### src/rtl/prog_host_ctrl.sv
// Host-side master for the pipeline programming/debug ports.
// One command in, timed port transactions out, one response back.
module prog_host_ctrl #(
  parameter int IMEM_AW = 9,
  parameter int DMEM_AW = 8,
  parameter int DMEM_DW = 64,
  parameter int CNT_W   = 16
) (
  input  logic               clk,
  input  logic               reset,
  input  logic               cmd_valid,
  output logic               cmd_ready,
  input  logic [2:0]         cmd_op,
  input  logic [IMEM_AW-1:0] cmd_addr,
  input  logic [DMEM_DW-1:0] cmd_wdata,
  input  logic               abort,
  output logic               rsp_valid,
  input  logic               rsp_ready,
  output logic [DMEM_DW-1:0] rsp_data,
  output logic               rsp_err,
  output logic               rsp_aborted,
  output logic               busy,
  output logic               run,
  output logic               step,
  output logic               pc_reset_pulse,
  output logic               imem_prog_we,
  output logic [IMEM_AW-1:0] imem_prog_addr,
  output logic [31:0]        imem_prog_wdata,
  output logic               dmem_prog_en,
  output logic               dmem_prog_we,
  output logic [DMEM_AW-1:0] dmem_prog_addr,
  output logic [DMEM_DW-1:0] dmem_prog_wdata,
  input  logic [DMEM_DW-1:0] dmem_prog_rdata
);

  localparam logic [2:0] OP_NOP  = 3'd0;
  localparam logic [2:0] OP_IWR  = 3'd1;
  localparam logic [2:0] OP_DWR  = 3'd2;
  localparam logic [2:0] OP_DRD  = 3'd3;
  localparam logic [2:0] OP_PCR  = 3'd4;
  localparam logic [2:0] OP_RUN  = 3'd5;
  localparam logic [2:0] OP_STEP = 3'd6;

  typedef enum logic [2:0] {
    IDLE, PULSE, GAP, RD_EN, RD_WAIT, RUNNING, RSP
  } state_t;

  state_t               state_q, state_d;
  logic [CNT_W-1:0]     cnt_q, cnt_d;
  logic                 rdy_q, rdy_d;
  logic                 busy_q, busy_d;
  logic                 rvld_q, rvld_d;
  logic [DMEM_DW-1:0]   rdata_q, rdata_d;
  logic                 err_q, err_d;
  logic                 abt_q, abt_d;
  logic                 run_q, run_d;
  logic                 step_q, step_d;
  logic                 pcr_q, pcr_d;
  logic                 iwe_q, iwe_d;
  logic [IMEM_AW-1:0]   iaddr_q, iaddr_d;
  logic [31:0]          iwdata_q, iwdata_d;
  logic                 den_q, den_d;
  logic                 dwe_q, dwe_d;
  logic [DMEM_AW-1:0]   daddr_q, daddr_d;
  logic [DMEM_DW-1:0]   dwdata_q, dwdata_d;
  logic [CNT_W-1:0]     n_cyc;
  logic                 accept;

  assign n_cyc  = cmd_wdata[CNT_W-1:0];
  assign accept = cmd_valid & rdy_q;

  always_comb begin
    state_d  = state_q;
    cnt_d    = cnt_q;
    rdata_d  = rdata_q;
    err_d    = err_q;
    abt_d    = abt_q;
    run_d    = 1'b0;
    step_d   = 1'b0;
    pcr_d    = 1'b0;
    iwe_d    = 1'b0;
    den_d    = 1'b0;
    dwe_d    = 1'b0;
    iaddr_d  = iaddr_q;
    iwdata_d = iwdata_q;
    daddr_d  = daddr_q;
    dwdata_d = dwdata_q;
    unique case (state_q)
      IDLE: begin
        if (accept) begin
          iaddr_d  = cmd_addr;
          iwdata_d = cmd_wdata[31:0];
          daddr_d  = cmd_addr[DMEM_AW-1:0];
          dwdata_d = cmd_wdata;
          rdata_d  = '0;
          err_d    = 1'b0;
          abt_d    = 1'b0;
          state_d  = PULSE;
          case (cmd_op)
            OP_IWR:  iwe_d = 1'b1;
            OP_DWR: begin
              den_d = 1'b1;
              dwe_d = 1'b1;
            end
            OP_DRD: begin
              den_d    = 1'b1;
              dwdata_d = '0;
              state_d  = RD_EN;
            end
            OP_PCR:  pcr_d  = 1'b1;
            OP_STEP: step_d = 1'b1;
            OP_RUN: begin
              if (n_cyc == '0) begin
                state_d = RSP;
              end else begin
                run_d   = 1'b1;
                cnt_d   = n_cyc;
                state_d = RUNNING;
              end
            end
            OP_NOP:  state_d = RSP;
            default: begin
              err_d   = 1'b1;
              state_d = RSP;
            end
          endcase
        end
      end
      PULSE:   state_d = GAP;
      GAP:     state_d = RSP;
      RD_EN:   state_d = RD_WAIT;
      RD_WAIT: begin
        rdata_d = dmem_prog_rdata;
        state_d = RSP;
      end
      RUNNING: begin
        // cnt_q counts run cycles still owed, including the current one
        if (abort) begin
          abt_d   = 1'b1;
          cnt_d   = '0;
          state_d = RSP;
        end else if (cnt_q == CNT_W'(1)) begin
          cnt_d   = '0;
          state_d = RSP;
        end else begin
          run_d = 1'b1;
          cnt_d = cnt_q - CNT_W'(1);
        end
      end
      RSP: begin
        if (rspready_ok(rsp_ready)) begin
          rdata_d = '0;
          err_d   = 1'b0;
          abt_d   = 1'b0;
          state_d = IDLE;
        end
      end
      default: state_d = IDLE;
    endcase
    rdy_d  = (state_d == IDLE);
    busy_d = (state_d != IDLE);
    rvld_d = (state_d == RSP);
  end

  function automatic logic rspready_ok(input logic r);
    return r;
  endfunction

  always_ff @(posedge clk or posedge reset) begin
    if (reset) begin
      state_q  <= IDLE;
      cnt_q    <= '0;
      rdy_q    <= 1'b0;
      busy_q   <= 1'b0;
      rvld_q   <= 1'b0;
      rdata_q  <= '0;
      err_q    <= 1'b0;
      abt_q    <= 1'b0;
      run_q    <= 1'b0;
      step_q   <= 1'b0;
      pcr_q    <= 1'b0;
      iwe_q    <= 1'b0;
      iaddr_q  <= '0;
      iwdata_q <= '0;
      den_q    <= 1'b0;
      dwe_q    <= 1'b0;
      daddr_q  <= '0;
      dwdata_q <= '0;
    end else begin
      state_q  <= state_d;
      cnt_q    <= cnt_d;
      rdy_q    <= rdy_d;
      busy_q   <= busy_d;
      rvld_q   <= rvld_d;
      rdata_q  <= rdata_d;
      err_q    <= err_d;
      abt_q    <= abt_d;
      run_q    <= run_d;
      step_q   <= step_d;
      pcr_q    <= pcr_d;
      iwe_q    <= iwe_d;
      iaddr_q  <= iaddr_d;
      iwdata_q <= iwdata_d;
      den_q    <= den_d;
      dwe_q    <= dwe_d;
      daddr_q  <= daddr_d;
      dwdata_q <= dwdata_d;
    end
  end

  assign cmd_ready       = rdy_q;
  assign busy            = busy_q;
  assign rsp_valid       = rvld_q;
  assign rsp_data        = rdata_q;
  assign rsp_err         = err_q;
  assign rsp_aborted     = abt_q;
  assign run             = run_q;
  assign step            = step_q;
  assign pc_reset_pulse  = pcr_q;
  assign imem_prog_we    = iwe_q;
  assign imem_prog_addr  = iaddr_q;
  assign imem_prog_wdata = iwdata_q;
  assign dmem_prog_en    = den_q;
  assign dmem_prog_we    = dwe_q;
  assign dmem_prog_addr  = daddr_q;
  assign dmem_prog_wdata = dwdata_q;

endmodule

### config.mk
export PLATFORM = ihp-sg13g2
export DESIGN_NAME = prog_host_ctrl
export DESIGN_NICKNAME = d
export VERILOG_FILES = /design/src/rtl/prog_host_ctrl.sv
export SDC_FILE = /design/constraint.sdc
export NUM_CORES = 1
export LEC_CHECK = 0
export BUFFER_PORTS_ARGS = -buffer_cell sg13g2_buf_2
export CAP_MARGIN = 40
export CORE_MARGIN = 20
export CORE_UTILIZATION = 45
export CTS_CLUSTER_SIZE = 4
export DETAILED_ROUTE_END_ITERATION = 7
export PLACE_DENSITY_LB_ADDON = 0.3
export SKIP_CTS_REPAIR_TIMING = 1
export SLEW_MARGIN = 40
export SYNTH_ARGS = -nofsm -noshare
export SYNTH_HDL_FRONTEND = slang
export SYNTH_SLANG_ARGS = --single-unit
### constraint.sdc
create_clock -name clk -period 7.5 [get_ports clk]
set_input_delay 1.125 -clock clk [delete_from_list [all_inputs] [get_ports clk]]
set_output_delay 1.125 -clock clk [all_outputs]
set_load 0.005 [all_outputs]
==> results of run 1 <==
-- area by class of cell --
cell class / instances / area (um2) / share of cell area
Clock inverter: 7 / 38.1 / 0.00187
Inverter: 79 / 430 / 0.0211
Timing Repair Buffer: 440 / 3800 / 0.186
Sequential cell: 199 / 9750 / 0.479
Multi-Input combinational cell: 500 / 4850 / 0.238
Clock buffer: 49 / 1500 / 0.0739
-- logic make-up (layout without fill, tap and decap cells) --
group,after synthesis,count (layout)
buffers and inverters,151,575
XOR/XNOR,6,6
multiplexers,47,47
AO/OA/AOI/OAI,172,172
AND/OR/NAND/NOR,275,275
flip-flops,199,199
-- critical path: stages --
cell    delay [ns]
buf_2         0.06
and3_1        0.25
buf_1         0.19
buf_1         0.16
buf_1         0.20
buf_1         0.20
buf_1         0.16
buf_1         0.20
mux2_1        0.20
-- synthesized netlist by cell type (5+ instances only) --
master	count	area share
a21oi_1	9	0.0052
dfrbpq_1	199	0.62
buf_2	14	0.0081
nor3_1	6	0.0035
buf_4	13	0.012
o21ai_1	150	0.086
mux2_1	47	0.054
nor2_1	14	0.0064
buf_1	41	0.019
xnor2_1	5	0.0046
nand3_1	73	0.042
nand4_1	5	0.0035
a22oi_1	5	0.0034
nor4_1	9	0.0062
nand2b_1	6	0.0035
nand2_1	143	0.066
a21o_1	6	0.0048
inv_1	79	0.027
-- worst max path at each step --
stage | from | end | slack [ns] | cells past startpoint
finish | cmd_valid | imem_prog_wdata[5]$_DFFE_PP0P_ | 5.00 | 9
global route | cmd_valid | imem_prog_wdata[5]$_DFFE_PP0P_ | 4.88 | 9
CTS | cmd_valid | imem_prog_wdata[5]$_DFFE_PP0P_ | 5.02 | 9
detailed placement | cmd_valid | imem_prog_wdata[5]$_DFFE_PP0P_ | 4.62 | 9
global placement | cmd_valid | imem_prog_wdata[0]$_DFFE_PP0P_ | 4.68 | 9
floorplan | reset | busy$_DFF_PP0_ | 2.79 | 1
-- cell usage in the layout, fill, tap and decap left out, types with 6 or more instances in the layout --
| master | netlist | final |
|---|---|---|
| inv_1 | 79 | 86 |
| nand2b_1 | 6 | 6 |
| buf_8 | 3 | 33 |
| nor2_1 | 14 | 14 |
| buf_1 | 41 | 108 |
| nor3_1 | 6 | 6 |
| nor4_1 | 9 | 9 |
| dfrbpq_1 | 199 | 199 |
| o21ai_1 | 150 | 150 |
| nand3_1 | 73 | 73 |
| mux2_1 | 47 | 47 |
| nand2_1 | 143 | 143 |
| a21o_1 | 6 | 6 |
| buf_16 | 1 | 16 |
| a21oi_1 | 9 | 9 |
| buf_2 | 14 | 332 |
-- through the flow --
stage / cell area (um2) / cells / hold WS, ns / total power [mW]
global route: 20400 / 1274 / 0.294 / 3.85
detailed placement: 18800 / 1218 / 0.274 / 2.75
finish: 20400 / 1274 / 0.279 / 3.69
floorplan: 15800 / 850 / 0.269 / 2.37
CTS: 20400 / 1274 / 0.283 / 3.71
global placement: 18800 / 1218 / 0.270 / 2.73
-- state kept, by name, summed over array words and instances (netlist names), 3 cells and up --
signal	flops
dmem_prog_wdata	64
rsp_data	64
imem_prog_wdata	32
cnt_q	16
imem_prog_addr	9
state_q	3
-- power by group through the flow --
stage	Clock, mW	Sequential, mW	Combinational [mW]
6_report	0.951	2.01	0.720
5_1_grt	1.01	2.04	0.796
4_1_cts	0.963	2.02	0.726
3_5_place_dp	0	2.03	0.723
3_3_place_gp	0	2.02	0.709
2_1_floorplan	0	2.02	0.344
-- layer usage --
metal   GRT usage  part of all wire  vias up
Metal1          -                 -     3819
Metal2      0.242              0.54     3424
Metal3      0.145              0.43      133
Metal4   0.000171             0.024        0
Metal5          0                 0        -
==> metrics.csv, run 1 <==
metric,value,unit
grt.overflow.total,0,
p_seq_frac,0.547,
ys_seq_elements,199,
start_util,0.465,
switching_share,0.220,
hold_depth,2,
ys_seq_area_frac,0.619,
grt_pass1_vias,7593,
detail_route.wirelength,37.6,mm
tritoncts,done,
post-route-min-period,2.50,ns
avgSynthCellArea,18.5,um2
grt.total_usage,0.0941,
die_w,227,um
p_int,2.87,mW
leakage,986,nW
yosysWarnings,1,
setup_viol,0,
metal2Wirelength,20.4,mm
r2r-start,state_q[2]$_DFF_PP0_,
dpl.hpwl,30.5,mm
crit_arrival,2.75,ns
ir_drop,4280,uV
gp_congestion,0.586,
relSlewSlack,0.848,
port_buffers,332,
antenna_found_initial,0,
finalCritPeriodShare,0.333,
grt_max_degree,17,
p_comb_frac,0.195,
die_area,0.0516,mm2
cts.clk_slew.worst_paths,0.03,ns
drc,0,
crit_path_end_kind,flip-flop,
worstRegToRegCells,9,
synth_ff_type,dfrbpq_1,
antenna_cells,0,
syn_nets,995,
switchingPower,812,uW
yosys.area_share.simple,0.146,
synth_area,0.0158,mm2
row_count,48,
cp_max_fo,8,
synth_compound_area_frac,0.102,
maxCapViolCount,0,
status,"complete, but fails checks",
cts_buffers,49,
grt_setup_unrepaired,no,
vias,7376,
htreeDepth,5,
violations,max-fanout violations,
core-area,0.0339,mm2
drive_gt1_frac,0.302,
grt_first_pass_wirelength,55.2,mm
cp.required,7.75,ns
dp_slack,4.62,ns
syn_to_final_growth,29.2,%
r2r_end,imem_prog_wdata[5]$_DFFE_PP0P_,
hold_viol,0,
fin_util,0.601,
clk_latency,0.38,ns
path_class,in2reg,
tap_cells,0,
p_per_area,181,mW/mm2
synth_comb_area_leader,simple AND/OR/NAND/NOR gates,
clock_path_buffers,3,
die_height,227,um
hp-class,reg2reg,
worst_slack,5.00,ns
reg2reg_slack,5.40,ns
synth_mux_area_frac,0.0541,
worstMarginPinSlew,0.382,ns
clock_skew,0.0281,ns
fmax,400,MHz
drt_pass1_iterations,5,
synth_xor_area_frac,0.00553,
nFillCells,1747,
hp-start,rsp_data[21]$_DFFE_PP0P_,
power_frac_clock,0.258,
maxSlewViolCount,0,
io_pins,333,
syn_inst,850,
route.detailed.wl_per_inst,29.5,um
synthDistinctLibCells,33,
root_buffer,buf_8,
wl_metal3,16.3,mm
critPathLaunchType,primary input,
layout.nets,1414,
wl_metal4,909,um
hold_path_end,rsp_data[21]$_DFFE_PP0P_,
drv_fanout,1,
vias_per_cell,5.79,
cts.sinks,199,
fin_tns_setup,0,ns
ant_nets,0,
drtIter0Drc,281,
No activity file was read; power rests on OpenSTA's default activity.
==> run 2: changes to the inputs <==
==> constraint.sdc (replaced) <==
create_clock -name clk -period 2.35 [get_ports clk]
set_input_delay 0.3525 -clock clk [delete_from_list [all_inputs] [get_ports clk]]
set_output_delay 0.3525 -clock clk [all_outputs]
set_load 0.005 [all_outputs]
==> run 2 against run 1 <==
Clock skew down 0.021 ns; global-route usage increased by 0.073 points; combinational power rose to 3.2 times the previous value; the flow still finishes with violations (max-fanout violations); sequential cell count unchanged; die area did not move; count of clock-buffer cells in the layout unchanged; highest routed layer unchanged; final cell count is 1.0% higher; total power increased to 3.2 times the previous value.
==> metrics.csv, run 2 (same netlist as run 1, synthesis figures left out) <==
metric,value,unit,change
port_buffers,332,,unchanged
hold_depth,2,,unchanged
hp-class,in2reg,,was reg2reg
drv_fanout,1,,unchanged
r2r_end,dmem_prog_wdata[44]$_DFFE_PP0P_,,was imem_prog_wdata[5]$_DFFE_PP0P_
finalCritPeriodShare,0.712,,
drc,0,,unchanged
p_seq_frac,0.544,,was 0.547
fmax,598,MHz,
grt_max_degree,17,,unchanged
dp_slack,0.623,ns,was 4.62 ns
antenna_cells,0,,unchanged
antenna_found_initial,0,,unchanged
grt_first_pass_wirelength,55.6,mm,was 55.2 mm
worstRegToRegCells,8,,was 9
crit_path_end_kind,flip-flop,,unchanged
power_frac_clock,0.259,,was 0.258
detail_route.wirelength,37.8,mm,was 37.6 mm
hold_path_end,pc_reset_pulse$_DFF_PP0_,,was rsp_data[21]$_DFFE_PP0P_
die_area,0.0516,mm2,unchanged
violations,max-fanout violations,,unchanged
cts.clk_slew.worst_paths,0.03,ns,about the same
fin_area,0.0205,mm2,was 0.0204 mm2
final_common_cell,buf_2,,unchanged
place_area,0.0189,mm2,was 0.0188 mm2
core-area,0.0339,mm2,unchanged
dpl.hpwl,30.7,mm,was 30.5 mm
root_buffer,buf_8,,unchanged
clock_path_buffers,3,,unchanged
crit_slowest_cell,and3_1,,unchanged
ir_drop,14100,uV,was 4280 uV
die_w,227,um,unchanged
r2r-start,state_q[0]$_DFF_PP0_,,was state_q[2]$_DFF_PP0_
cts.sinks,199,,unchanged
relSlewSlack,0.823,,was 0.848
drive_gt1_frac,0.303,,was 0.302
io_pins,333,,unchanged
cp_max_fo,8,,unchanged
p_per_area,577,mW/mm2,was 181 mW/mm2
worst_slack,0.677,ns,was 5.00 ns
maxCapViolCount,0,,unchanged
post-route-min-period,1.67,ns,
syn_to_final_growth,29.9,%,was 29.2%
p_int,9.19,mW,was 2.87 mW
row_count,48,,unchanged
htreeDepth,5,,unchanged
switching_share,0.222,,was 0.220
grt.overflow.total,0,,unchanged
path_class,reg2reg,,was in2reg
switchingPower,2.62,mW,was 812 uW
wl_metal4,1.08,mm,was 909 um
crit_top_cell,buf_1,,unchanged
dpl.cell_count,1231,,was 1218
path_delay_family,buffers and inverters,,unchanged
route.detailed.wl_per_inst,29.3,um,was 29.5 um
layout_common_cells,"336 x buf_2, 199 x dfrbpq_1, 150 x o21ai_1",,"was 332 x buf_2, 199 x dfrbpq_1, 150 x o21ai_1"
clk_latency,0.37,ns,was 0.38 ns
p_comb_frac,0.197,,was 0.195
cp.required,2.58,ns,was 7.75 ns
drtIter0Drc,301,,was 281
final_cells,1287,,was 1274
grt_setup_unrepaired,no,,unchanged
cts_buffers,49,,unchanged
hp-start,cmd_op[1],,was rsp_data[21]$_DFFE_PP0P_
vias,7458,,was 7376
crit_arrival,1.91,ns,was 2.75 ns
tritoncts,done,,unchanged
ant_nets,0,,unchanged
layout.nets,1427,,was 1414
fin_tns_setup,0,ns,unchanged
critPathLaunchType,flip-flop,,was primary input
status,"complete, but fails checks",,unchanged
worstMarginPinSlew,0.444,ns,was 0.382 ns
gp_congestion,0.589,,was 0.586
drt_pass1_iterations,5,,unchanged
clock_skew,0.00707,ns,was 0.0281 ns
leakage,974,nW,was 986 nW
tap_cells,0,,unchanged
grt_pass1_vias,7583,,was 7593
wl_metal3,16.9,mm,was 16.3 mm
start_util,0.465,,unchanged
maxSlewViolCount,0,,unchanged
metal2Wirelength,19.8,mm,was 20.4 mm
crit_chain,"nor3_2, and3_1, buf_2, buf_1, buf_1, buf_1, nand3_1, o21ai_1",,"was buf_2, and3_1, buf_1, buf_1, buf_1, buf_1, buf_1, buf_1, mux2_1"
vias_per_cell,5.79,,about the same
setup_viol,0,,unchanged
grt.total_usage,0.0948,,was 0.0941
critPathBufInv,4,,was 7
reg2reg_slack,0.68,ns,was 5.40 ns
die_height,227,um,unchanged
hold_viol,0,,unchanged
slowest_delay,0.24,ns,was 0.25 ns
-- run 2: changes by cell type in the layout (fill, tap and decap cells not counted) --
| cell | previous run | this run |
|---|---|---|
| buf_2 | 332 | 336 |
| inv_2 | 0 | 1 |
| buf_1 | 108 | 117 |
| inv_1 | 86 | 85 |
-- run 2: per-stage QoR --
step / power, mW / util / hold slack, ns
after CTS: 11.9 / 0.604 / 0.101
final: 11.8 / 0.604 / 0.122
after global placement: 8.74 / 0.559 / 0.270
after global routing: 12.3 / 0.604 / 0.0995
after detailed placement: 8.81 / 0.559 / 0.274
after floorplan: 7.52 / - / 0.269
-- run 2: cell type report --
class,count,area (um2)
multi-input cells,500,4850
fillers,1778,13400
flip-flops and latches,199,9750
repair buffers,453,3900
clock buffers,49,1500
inverters,79,432
clock inverters,7,38.1
-- run 2: per-layer routing --
layer | vias up | part of all wire | GRT usage
Metal5 | - | 0 | 0
Metal4 | 0 | 0.029 | 0.00111
Metal3 | 152 | 0.45 | 0.148
Metal2 | 3456 | 0.52 | 0.240
Metal1 | 3850 | - | -
-- run 2: power groups by stage --
| stage | combinational (mW) | clock, mW | sequential [mW] |
|---|---|---|---|
| CTS | 2.35 | 3.09 | 6.44 |
| finish | 2.33 | 3.06 | 6.43 |
| global placement | 2.30 | 0 | 6.44 |
| detailed placement | 2.35 | 0 | 6.46 |
| global route | 2.59 | 3.23 | 6.51 |
| floorplan | 1.10 | 0 | 6.42 |
-- run 2: worst max-delay path by stage --
stage	start	to	slack, ns	cells after the start
after floorplan	reset	busy$_DFF_PP0_	0.08	1
after global placement	cmd_wdata[0]	cnt_q[1]$_DFFE_PP0P_	0.63	7
after detailed placement	cmd_wdata[0]	cnt_q[5]$_DFFE_PP0P_	0.62	7
after CTS	state_q[0]$_DFF_PP0_	dmem_prog_wdata[44]$_DFFE_PP0P_	0.68	8
after global routing	state_q[0]$_DFF_PP0_	dmem_prog_wdata[44]$_DFFE_PP0P_	0.52	8
final	state_q[0]$_DFF_PP0_	dmem_prog_wdata[44]$_DFFE_PP0P_	0.68	8
-- run 2: worst register-to-register path, stage delays in order, from the launching register on --
cell,delay (ns)
dfrbpq_1,0.23
nor3_2,0.12
and3_1,0.24
buf_2,0.17
buf_1,0.18
buf_1,0.20
buf_1,0.19
nand3_1,0.13
o21ai_1,0.07
==> run 3: changes to the inputs <==
==> constraint.sdc (replaced) <==
create_clock -name clk -period 1.66 [get_ports clk]
set_input_delay 0.249 -clock clk [delete_from_list [all_inputs] [get_ports clk]]
set_output_delay 0.249 -clock clk [all_outputs]
set_load 0.005 [all_outputs]
==> run 3 against run 2 <==
The flow still finishes with violations (max-fanout violations); maximum frequency grew 12%; clock skew grew 0.0065 ns; combinational power rose by 42%; sequential power up 41%; critical path depth decreased by 2; core utilization rose by 0.40 points.
==> metrics.csv, run 3 (same netlist as run 1, synthesis figures left out) <==
metric,value,unit,change
dpl.cell_count,1240,,was 1231
syn_to_final_growth,30.8,%,was 29.9%
tritoncts,done,,unchanged
cts.clk_slew.worst_paths,0.03,ns,about the same
tap_cells,0,,unchanged
r2r-start,state_q[2]$_DFF_PP0_,,was state_q[0]$_DFF_PP0_
route.detailed.wl_per_inst,29.3,um,about the same
power,16.7,mW,was 11.8 mW
cts_buffers,49,,unchanged
hp-start,cmd_wdata[37],,was cmd_op[1]
root_buffer,buf_8,,unchanged
vias,7507,,was 7458
final_common_cell,buf_2,,unchanged
fin_area,0.0206,mm2,was 0.0205 mm2
maxSlewViolCount,0,,unchanged
layout_common_cells,"346 x buf_2, 199 x dfrbpq_1, 150 x o21ai_1",,"was 336 x buf_2, 199 x dfrbpq_1, 150 x o21ai_1"
path_class,reg2reg,,unchanged
crit_arrival,1.75,ns,was 1.91 ns
maxCapViolCount,0,,unchanged
grt.overflow.total,0,,unchanged
place_area,0.0190,mm2,was 0.0189 mm2
grt_first_pass_wirelength,55.6,mm,about the same
clock_skew,0.0136,ns,was 0.00707 ns
grt_max_degree,17,,unchanged
die_height,227,um,unchanged
wl_metal4,1.21,mm,was 1.08 mm
metal2Wirelength,20.1,mm,was 19.8 mm
wl_metal3,16.7,mm,was 16.9 mm
drt_pass1_iterations,4,,was 5
drive_gt1_frac,0.309,,was 0.303
violations,max-fanout violations,,unchanged
worstRegToRegCells,6,,was 8
antenna_cells,0,,unchanged
hp-class,in2reg,,unchanged
start_util,0.465,,unchanged
finalCritPeriodShare,0.902,,was 0.712
fin_util,0.608,,was 0.604
antenna_found_initial,0,,unchanged
reg2reg_slack,0.16,ns,was 0.68 ns
gp_congestion,0.587,,was 0.589
status,"complete, but fails checks",,unchanged
final_cells,1298,,was 1287
cts.sinks,199,,unchanged
hold_depth,3,,was 2
hold-worst-slack,0.0397,ns,was 0.122 ns
grt.total_usage,0.0951,,was 0.0948
hold_path_end,dmem_prog_wdata[37]$_DFFE_PP0P_,,was pc_reset_pulse$_DFF_PP0_
dpl.hpwl,31.1,mm,was 30.7 mm
ant_nets,0,,unchanged
port_buffers,332,,unchanged
setup_viol,0,,unchanged
post-route-min-period,1.50,ns,was 1.67 ns
drv_fanout,1,,unchanged
row_count,48,,unchanged
drtIter0Drc,293,,was 301
htreeDepth,5,,unchanged
vias_per_cell,5.78,,was 5.79
seq_area,0.00975,mm2,unchanged
nFillCells,1772,,was 1778
grt_pass1_vias,7711,,was 7583
multi_input_comb_area,0.00485,mm2,unchanged
p_per_area,812,mW/mm2,was 577 mW/mm2
ir_drop,21100,uV,was 14100 uV
r2r_end,cnt_q[7]$_DFFE_PP0P_,,was dmem_prog_wdata[44]$_DFFE_PP0P_
core-area,0.0339,mm2,unchanged
die_area,0.0516,mm2,unchanged
worst_slack,0.162,ns,was 0.677 ns
clk_latency,0.38,ns,was 0.37 ns
dp_slack,0.0867,ns,was 0.623 ns
cp_max_fo,8,,unchanged
leakage,968,nW,was 974 nW
crit_path_end_kind,flip-flop,,unchanged
drc,0,,unchanged
fin_tns_setup,0,ns,unchanged
fmax,668,MHz,was 598 MHz
layout.nets,1438,,was 1427
io_pins,333,,unchanged
hold_viol,0,,unchanged
clock_path_buffers,3,,unchanged
cp.required,1.91,ns,was 2.58 ns
worstMarginPinSlew,0.417,ns,was 0.444 ns
critPathLaunchType,flip-flop,,unchanged
grt_setup_unrepaired,no,,unchanged
relSlewSlack,0.834,,was 0.823
detail_route.wirelength,38.0,mm,was 37.8 mm
die_w,227,um,unchanged
run 3: cell types whose count changed in the layout (fill, tap and decap cells not counted):
cell / before / now
inv_4: 0 / 1
inv_2: 1 / 0
buf_1: 117 / 115
buf_2: 336 / 346
dlygate4sd3_1: 0 / 2
buf_8: 33 / 34
run 3: layout make-up:
class,instances,area share
Sequential cell,199,0.473
Timing Repair Buffer,464,0.196
Multi-Input combinational cell,500,0.235
Clock buffer,49,0.0730
Inverter,79,0.0211
Clock inverter,7,0.00185
run 3: how the worst max path moves through the flow:
stage | startpoint | to | slack [ns] | cells past startpoint
global route | state_q[0]$_DFF_PP0_ | cnt_q[7]$_DFFE_PP0P_ | 0.04 | 6
floorplan | reset | busy$_DFF_PP0_ | 0.33 | 1
CTS | state_q[2]$_DFF_PP0_ | cnt_q[7]$_DFFE_PP0P_ | 0.11 | 6
finish | state_q[2]$_DFF_PP0_ | cnt_q[7]$_DFFE_PP0P_ | 0.16 | 6
detailed placement | cmd_wdata[12] | cnt_q[7]$_DFFE_PP0P_ | 0.09 | 7
global placement | cmd_wdata[12] | cnt_q[0]$_DFFE_PP0P_ | 0.12 | 7
run 3: power by group:
group          total [mW]  switching [mW]  internal (mW)
clock                4.32            1.45           2.87
sequential           9.09           0.538           8.55
combinational        3.32            1.73           1.60
total                16.7            3.71           13.0
run 3: per-layer routing:
metal,track usage,vias to the layer above,part of all wire
Metal5,0,-,0
Metal4,0.00231,0,0.032
Metal3,0.150,127,0.44
Metal2,0.238,3499,0.53
Metal1,-,3881,-
run 3: critical path: stages, from the launching register on:
cell      delay (ns)
dfrbpq_1        0.21
nor3_2          0.15
nand3_1         0.14
nor4_2          0.35
buf_2           0.23
mux2_1          0.18
a21o_1          0.12
